**src/rtl/alu_crc_pipe.sv**
```systemverilog
// Handshaked ALU (add/sub/mul/restoring div/CRC chain) that computes a CRC of each result
// and holds result, CRC and flags until the consumer accepts them.
module alu_crc_pipe #(
  parameter int unsigned      WIDTH    = 32,
  parameter int unsigned      CRC_W    = 32,
  parameter logic [CRC_W-1:0] CRC_POLY = 32'h04C11DB7,
  parameter logic [CRC_W-1:0] CRC_INIT = '0
) (
  input  logic             clk,
  input  logic             rst,
  input  logic             in_valid,
  output logic             in_ready,
  input  logic [WIDTH-1:0] A,
  input  logic [WIDTH-1:0] B,
  input  logic [3:0]       opcode,
  output logic             out_valid,
  input  logic             out_ready,
  output logic [WIDTH-1:0] result,
  output logic [CRC_W-1:0] crc_out,
  output logic             carry,
  output logic             err
);

  localparam int unsigned CNT_W = $clog2(WIDTH + 1);

  typedef enum logic [3:0] {
    OP_ADD = 4'd0,
    OP_SUB = 4'd1,
    OP_MUL = 4'd2,
    OP_DIV = 4'd3,
    OP_CRC = 4'd4
  } op_e;

  typedef enum logic [2:0] {
    S_IDLE,
    S_EXEC,
    S_DIV,
    S_CRC,
    S_OUT
  } state_e;

  state_e             state_q, state_d;
  logic [WIDTH-1:0]   a_q, a_d;
  logic [WIDTH-1:0]   b_q, b_d;
  logic [3:0]         op_q, op_d;
  logic [WIDTH-1:0]   rem_q, rem_d;
  logic [CNT_W-1:0]   cnt_q, cnt_d;
  logic [WIDTH-1:0]   result_q, result_d;
  logic [CRC_W-1:0]   crc_q, crc_d;
  logic               carry_q, carry_d;
  logic               err_q, err_d;
  logic [WIDTH-1:0]   last_result_q, last_result_d;
  logic [CRC_W-1:0]   last_crc_q, last_crc_d;
  logic               in_ready_q, in_ready_d;
  logic               out_valid_q, out_valid_d;

  logic [WIDTH:0]     sum;
  logic [WIDTH:0]     rem_sh;
  logic [WIDTH:0]     diff;
  logic [2*WIDTH-1:0] prod;

  // MSB-first CRC over a whole data word, no reflection, no final XOR.
  function automatic logic [CRC_W-1:0] crc_calc(input logic [CRC_W-1:0] seed,
                                                input logic [WIDTH-1:0] data);
    logic [CRC_W-1:0] c;
    c = seed;
    for (int i = WIDTH - 1; i >= 0; i--) begin
      c = {c[CRC_W-2:0], 1'b0} ^ ({CRC_W{c[CRC_W-1] ^ data[i]}} & CRC_POLY);
    end
    return c;
  endfunction

  // NOTE: every signal written here gets a default first so no path leaves it
  // unassigned; otherwise synthesis infers a latch to hold the old value.
  always_comb begin
    state_d       = state_q;
    a_d           = a_q;
    b_d           = b_q;
    op_d          = op_q;
    rem_d         = rem_q;
    cnt_d         = cnt_q;
    result_d      = result_q;
    crc_d         = crc_q;
    carry_d       = carry_q;
    err_d         = err_q;
    last_result_d = last_result_q;
    last_crc_d    = last_crc_q;
    in_ready_d    = in_ready_q;
    out_valid_d   = out_valid_q;

    sum    = {1'b0, a_q} + {1'b0, b_q};
    prod   = {{WIDTH{1'b0}}, a_q} * {{WIDTH{1'b0}}, b_q};
    // a_q doubles as the dividend/quotient shift register during division.
    rem_sh = {rem_q, a_q[WIDTH-1]};
    diff   = rem_sh - {1'b0, b_q};

    unique case (state_q)
      S_IDLE: begin
        if (in_valid) begin
          a_d        = A;
          b_d        = B;
          op_d       = opcode;
          rem_d      = '0;
          cnt_d      = '0;
          in_ready_d = 1'b0;
          state_d    = (opcode == OP_DIV && B != '0) ? S_DIV : S_EXEC;
        end
      end
      S_DIV: begin
        if (!diff[WIDTH]) begin
          rem_d = diff[WIDTH-1:0];
          a_d   = {a_q[WIDTH-2:0], 1'b1};
        end else begin
          rem_d = rem_sh[WIDTH-1:0];
          a_d   = {a_q[WIDTH-2:0], 1'b0};
        end
        cnt_d = cnt_q + 1'b1;
        if (cnt_q == CNT_W'(WIDTH - 1)) state_d = S_EXEC;
      end
      S_EXEC: begin
        carry_d = 1'b0;
        err_d   = 1'b0;
        case (op_q)
          OP_ADD: {carry_d, result_d} = sum;
          OP_SUB: begin
            result_d = a_q - b_q;
            carry_d  = a_q < b_q;
          end
          OP_MUL: begin
            result_d = prod[WIDTH-1:0];
            carry_d  = |prod[2*WIDTH-1:WIDTH];
          end
          OP_DIV: begin
            if (b_q == '0) begin
              result_d = '1;
              err_d    = 1'b1;
            end else begin
              result_d = a_q;
            end
          end
          OP_CRC:  result_d = last_result_q;
          default: begin
            result_d = '0;
            err_d    = 1'b1;
          end
        endcase
        state_d = S_CRC;
      end
      S_CRC: begin
        crc_d       = crc_calc((op_q == OP_CRC) ? last_crc_q : CRC_INIT, result_q);
        out_valid_d = 1'b1;
        state_d     = S_OUT;
      end
      S_OUT: begin
        if (out_ready) begin
          last_result_d = result_q;
          last_crc_d    = crc_q;
          out_valid_d   = 1'b0;
          in_ready_d    = 1'b1;
          state_d       = S_IDLE;
        end
      end
      default: state_d = S_IDLE;
    endcase
  end

  // NOTE: non-blocking assignments here so every flop samples the values from
  // before the edge; blocking would let later lines see already-updated state.
  always_ff @(posedge clk) begin
    if (rst) begin
      state_q       <= S_IDLE;
      result_q      <= '0;
      crc_q         <= '0;
      carry_q       <= 1'b0;
      err_q         <= 1'b0;
      last_result_q <= '0;
      last_crc_q    <= '0;
      in_ready_q    <= 1'b1;
      out_valid_q   <= 1'b0;
    end else begin
      state_q       <= state_d;
      result_q      <= result_d;
      crc_q         <= crc_d;
      carry_q       <= carry_d;
      err_q         <= err_d;
      last_result_q <= last_result_d;
      last_crc_q    <= last_crc_d;
      in_ready_q    <= in_ready_d;
      out_valid_q   <= out_valid_d;
    end
  end

  // NOTE: operand and divider registers are left out of reset; they are
  // always loaded on accept before anything reads them.
  always_ff @(posedge clk) begin
    a_q   <= a_d;
    b_q   <= b_d;
    op_q  <= op_d;
    rem_q <= rem_d;
    cnt_q <= cnt_d;
  end

  assign in_ready  = in_ready_q;
  assign out_valid = out_valid_q;
  assign result    = result_q;
  assign crc_out   = crc_q;
  assign carry     = carry_q;
  assign err       = err_q;

endmodule
```
**config.mk**
```make
export PLATFORM = ihp-sg13g2
export DESIGN_NAME = alu_crc_pipe
export DESIGN_NICKNAME = d
export VERILOG_FILES = /design/src/rtl/alu_crc_pipe.sv
export SDC_FILE = /design/constraint.sdc
export NUM_CORES = 2
export LEC_CHECK = 0
export ABC_AREA = 0
export BUFFER_PORTS_ARGS = -buffer_cell sg13g2_buf_2
export CORE_MARGIN = 22
export CORE_UTILIZATION = 60
export DETAILED_ROUTE_END_ITERATION = 7
export PLACE_DENSITY_LB_ADDON = 0.05
export SETUP_SLACK_MARGIN = 0.15
export SYNTH_ARGS = -nofsm -noshare
export SYNTH_HDL_FRONTEND = slang
export SYNTH_SLANG_ARGS = --single-unit
export TNS_END_PERCENT = 20
```
**constraint.sdc**
```tcl
create_clock -name clk -period 5.5 [get_ports clk]
set_clock_uncertainty 0.1 [all_clocks]
set_input_delay 0.825 -clock clk [delete_from_list [all_inputs] [get_ports clk]]
set_output_delay 0.825 -clock clk [all_outputs]
set_load 0.01 [all_outputs]
```
# After elaboration in Yosys (flattened, before gate mapping)
# Index checks and enable logic that the tools add are counted.
# Widths: inputs -> output; s select.
totals:
  inputBits: 72
  reg_bits: 241
  word_cells: 137
op_classes:
  eq_ne: 13
  order_cmp: 1
  n_addsub: 4
  n_reduce_logical: 16
  n_mux: 24
  mul: 1
  n_bitwise: 64
op_table:
  columns: ["cell", "count"]
  rows:
  - ["$xor 32x27->32", 32]
  - ["$mux 32", 5]
  - ["$pmux 32 s5", 1]
  - ["$pmux 32 s2", 2]
  - ["$mul 32x32->64", 1]
  - ["$add 32x32->33", 1]
  - ["$sub 33x32->33", 1]
  - ["$logic_not 32->1", 1]
  - ["$lt 32x32->1", 1]
  - ["$reduce_bool 32->1", 1]
  - ["$reduce_or 32->1", 1]
  - ["$sub 32x32->32", 1]
  - ["$xor 1x1->1", 32]
  - ["$pmux 3 s5", 1]
  - ["$eq 4x2->1 const B", 3]
  - ["$pmux 6 s2", 1]
  - ["$mux 3", 3]
  - ["$reduce_and 2->1", 4]
  - ["$add 6x1->6 const B", 1]
  - ["$eq 3x2->1 const B", 2]
  - ["$eq 6x5->1 const B", 1]
  - ["$mux 6", 1]
  - ["$ne 2x2->1 const B", 3]
  - ["$pmux 1 s2", 3]
  - ["other kinds (13)", 20]

# Logic depth before layout (Yosys ltp)
depth:
  ltp_word: 66
  mapped_depth: 48

# Least setup slack after synthesis
# No wires, ideal clock.
synth_path:
  kind: "register to register"
  startpoint: "register a_q[5]"
  endpoint: "register carry_q, in the netlist carry"
  setup_ns: 0.135
  path_buffers: 10
  arrival_ns: 4.821
  slack_ns: 0.443
  path_stages_with_launch: 46
  required_time_ns: 5.265
  period_less_slack_ns: 5.057
  path_cell_list: "dfrbpq_1 -> buf_16 -> buf_16 -> buf_8 -> buf_4 -> a22oi_1 -> o21ai_1 -> xor2_1 -> xnor2_1 -> xnor2_1 -> xnor2_1 -> buf_2 -> a22oi_1 -> a221oi_1 -> xnor2_1 -> buf_2 -> xnor2_1 -> xnor2_1 -> [... 10 more ...] -> buf_4 -> o21ai_1 -> buf_2 -> a21oi_2 -> nor3_1 -> o21ai_1 -> a221oi_1 -> buf_2 -> a21o_2 -> a21oi_2 -> o21ai_1 -> a21oi_2 -> o21ai_1 -> a21oi_1 -> xor2_1 -> nand4_1 -> a221oi_1 -> a221oi_1"
synth_between:
  elab_chain_cells: 3
synth_lines:
  columns: ["element", "line_no", "source"]
  rows:
  - ["from (decl)", "43", "logic [WIDTH-1:0] a_q, a_d;"]
  - ["from (signal assigned)", "196", "a_q <= a_d;"]
  - ["$mul 32x32->64", "92", "prod = {{WIDTH{1'b0}}, a_q} * {{WIDTH{1'b0}}, b_q};"]
  - ["$reduce_or 32->1", "131", "carry_d = |prod[2*WIDTH-1:WIDTH];"]
  - ["$pmux 1 s3 *", "123", "case (op_q)"]
  - ["to (signal assigned)", "184", "carry_q <= carry_d;"]
  - ["to (decl)", "50", "logic carry_q, carry_d;"]
# Every way passes the cells marked *; elsewhere a longest branch is shown, timed or not.
# A chain may end at the register's enable or synchronous reset.

# Final worst setup path
layout_path:
  startpoint: "register b_q[6]"
  endpoint: "register result_q[22], in the netlist result[22]"
layout_between:
  elab_chain_cells: 3
layout_lines:
  columns: ["element", "line_no", "source"]
  rows:
  - ["from (decl)", "44", "logic [WIDTH-1:0] b_q, b_d;"]
  - ["from (signal assigned)", "197", "b_q <= b_d;"]
  - ["branches (longest 2 deep; another with $mul 32x32->64)", null, null]
  - ["$pmux 32 s5 *", "123", null]
  - ["to (signal assigned)", "182", "result_q <= result_d;"]
  - ["to (decl)", "48", "logic [WIDTH-1:0] result_q, result_d;"]
# Mark *: on every way between the ends.

==> results.py <==
metrics = {
    "run_status": {
        "status": "finished with violations",
        "violations": "max-fanout violations, negative setup slack",
    },
    "critical_path": {
        "crit_buf_inv": 39,
        "cp_max_fo": 8,
        "r2r_slack_ns": -1.21,
        "rr_endpoint": "result[22]",
        "critPathCapture": "result[22]",
        "crit_start": "b_q[6]",
        "cp-end-kind": "flop",
        "critical_path.top_delay_family": "buffers and inverters",
        "reg2reg_depth": 60,
        "worst-path-stages": 60,
        "cp-start-kind": "flop",
        "reg2reg_from": "b_q[6]",
        "required_ns": 5.51,
        "crit_type": "reg -> reg",
        "slowest_delay_ns": 0.35,
        "cpMostUsedCell": "buf_1",
        "critPathSlowestCell": "xnor2_1",
        "cp.arrival_ns": 6.72,
    },
    "grt": {
        "grt_pass1_vias": 72560,
        "grt_max_degree": 9,
        "grt_use_total_pct": 17.02,
        "grt_pass1_wl_microns": 498100,
        "antenna_found_initial": 2,
        "grt-ovfl-total": 0,
    },
    "layout": {
        "syn2layout_area_growth_pct": 16.76,
        "drive_gt1_share_pct": 7.586,
        "multiInputGateArea_sq_um": 93400,
        "finish.utilization_pct": 70.60,
        "num-nets-final": 13280,
        "regArea_sq_um": 11840,
        "fillers": 10770,
    },
    "drt": {
        "wl_per_cell_microns": 25.41,
        "first_pass_iters": 5,
        "drt_iter0_markers": 6158,
        "routed_via_density": 6.069,
        "wirelength_microns": 335600,
        "num_vias": 80160,
        "drcViolationCount": 0,
        "ant_nets": 0,
    },
    "clocking": {
        "path_clk_slew_ns": 0.02,
        "cts-buffers-inserted": 40,
        "clock_latency_ns": 0.27,
        "postCtsHoldBufs": 0,
        "cts_root_buf": "buf_16",
        "cts_tree": "done",
        "clockBufferDepth": 3,
        "htreeDepth": 3,
        "clkSinkCount": 241,
    },
    "logic_synthesis": {
        "synth_flop_cell": "dfrbpq_1",
        "yosysSeqAreaShare_pct": 9.745,
        "syn_area_sq_um": 121200,
        "ys_ff_latch": 241,
        "avgSynthCellArea_sq_um": 11.38,
        "yosysWarnings": 1,
        "synthCells": 10650,
        "synthDistinctLibCells": 40,
    },
    "sta": {
        "fin_crit_ns": 6.714,
        "fin_crit_sh_pct": 122.1,
        "worst_slack_ns": -1.214,
        "drv_slew": 0,
        "relSlewSlack_pct": 77.23,
        "worstMarginPinSlew_ns": 0.5709,
        "rsz0062_at_grt": "yes",
        "holdWs_ns": 0.1996,
        "hold_viol_final": 0,
        "drv_fanout": 1,
        "finalSetupViolCount": 36,
        "fmax_mhz": 149.0,
    },
    "floorplanning": {
        "coreArea_sq_um": 200400,
        "dieArea_sq_um": 243400,
        "die_w_microns": 493.4,
        "die_height_microns": 493.4,
        "io_pins": 140,
        "start_util_pct": 60.46,
        "num_rows": 118,
        "tap_cells": 0,
    },
    "place": {
        "dp_hpwl_microns": 284100,
        "dp_worst_setup_slack_ns": -1.340,
        "place_congestion": 0.6066,
        "port_buffers": 139,
    },
    "min_path": {
        "hp-class": "reg -> reg",
    },
    "flow_run": {
        "cap_violations": 0,
    },
}
==> flip-flops by register name, summed over array words and instances, names as in the netlist, 3 cells and up <==
| signal | flops |
|---|---|
| last_result_q | 32 |
| cnt_q | 6 |
| a_q | 32 |
| op_q | 4 |
| b_q | 32 |
| crc_out | 32 |
| last_crc_q | 32 |
| rem_q | 32 |
| result | 32 |
| state_q | 3 |
==> layer usage <==
| metal | vias to the layer above | track usage (%) | wire length (microns) |
|---|---|---|---|
| Metal4 | 92 | 1.921 | 34110 |
| Metal2 | 36060 | 41.69 | 160000 |
| Metal3 | 4155 | 26.06 | 140500 |
| Metal1 | 39850 | - | - |
| Metal5 | - | 0.09276 | 1109 |
==> worst register-to-register path: cells and delay by family (launching register included) <==
family          cells  stage delay (ns)
mux                 1             0.15
simple gates        5             0.69
flops               1             0.19
buf+inv            39             3.07
compound gates      9             1.24
xor+xnor            6             1.14
==> layout make-up <==
cell class                 count  area share (%)
antenna                        1        0.003847
clock buffer                  42           1.347
clock inverter                 1        0.003847
inverter                     202          0.7836
multi-input combinational   8927           66.02
sequential                   241           8.366
tie                          241           1.236
timing repair buffer        3554           22.24
==> metrics by stage <==
stage | setup TNS, ns | area (sq um) | cells
3_5_place_dp | -2.328 | 135800 | 12800
4_1_cts | -0.9006 | 139700 | 13060
5_1_grt | -20.89 | 141500 | 13210
3_3_place_gp | -1.279 | 135800 | 12800
2_1_floorplan | 0 | 122900 | 10890
6_report | -8.637 | 141500 | 13210
==> worst min path at each step <==
| stage | startpoint | end | cells after the start |
|---|---|---|---|
| 4_1_cts | last_crc_q[3] | last_crc_q[3] | 2 |
| 3_3_place_gp | cnt_q[4] | cnt_q[4] | 2 |
| 6_report | last_crc_q[6] | last_crc_q[6] | 2 |
| 3_5_place_dp | last_crc_q[19] | last_crc_q[19] | 2 |
| 2_1_floorplan | cnt_q[4] | cnt_q[4] | 2 |
| 5_1_grt | last_crc_q[6] | last_crc_q[6] | 2 |
==> logic make-up after synthesis <==
logic type	Yosys count	synth area share, %
AO/OA/AOI/OAI	2244	18.54
multiplexers	91	1.363
other	1	0.005990
AND/OR/NAND/NOR	4309	29.44
buffers and inverters	1482	13.56
flip-flops	241	9.745
XOR/XNOR	2283	27.35
==> cell usage after synthesis, types with 46 or more instances <==
cell / n / area share, %
nor2_1: 725 / 4.3
a22oi_1: 274 / 2.5
o21ai_1: 987 / 7.4
mux2_1: 91 / 1.4
nand2b_1: 231 / 1.7
nand2_1: 1873 / 11
a221oi_1: 136 / 1.6
buf_4: 132 / 1.6
inv_1: 198 / 0.89
a21oi_1: 613 / 4.6
dfrbpq_1: 241 / 9.7
buf_2: 191 / 1.4
nor3_1: 151 / 1.1
nand4_1: 233 / 2.1
or2_1: 221 / 1.7
xnor2_1: 1700 / 20
xor2_1: 583 / 7.0
nor2b_1: 183 / 1.4
nand3_1: 181 / 1.4
and2_1: 270 / 2.0
or3_1: 46 / 0.48
buf_1: 713 / 4.3
a21o_1: 221 / 2.3
buf_8: 210 / 4.1
and3_1: 52 / 0.55
==> cell usage in the layout (no fill, tap or decap), types with 202 or more instances in the layout <==
| cell | n |
|---|---|
| a21o_1 | 220 |
| dfrbpq_1 | 225 |
| xnor2_1 | 1700 |
| tiehi | 241 |
| a21oi_1 | 577 |
| nand2_1 | 1866 |
| buf_2 | 508 |
| o21ai_1 | 987 |
| buf_8 | 202 |
| buf_1 | 2733 |
| nand4_1 | 233 |
| nand2b_1 | 229 |
| a22oi_1 | 274 |
| and2_1 | 270 |
| or2_1 | 220 |
| xor2_1 | 583 |
| nor2_1 | 718 |
==> repair_timing <==
| item | in CTS | in global routing |
|---|---|---|
| hold endpoints to repair | 0 | 0 |
| cloned | 0 | 0 |
| gates resized for setup | 70 | 142 |
| pin swaps | 143 | 237 |
| setup endpoints to repair | 35 | 44 |
| setup buffers | 216 | 145 |
Power is not shown: default switching activity piles up to over one toggle a cycle in this logic, so the estimate is an artifact.
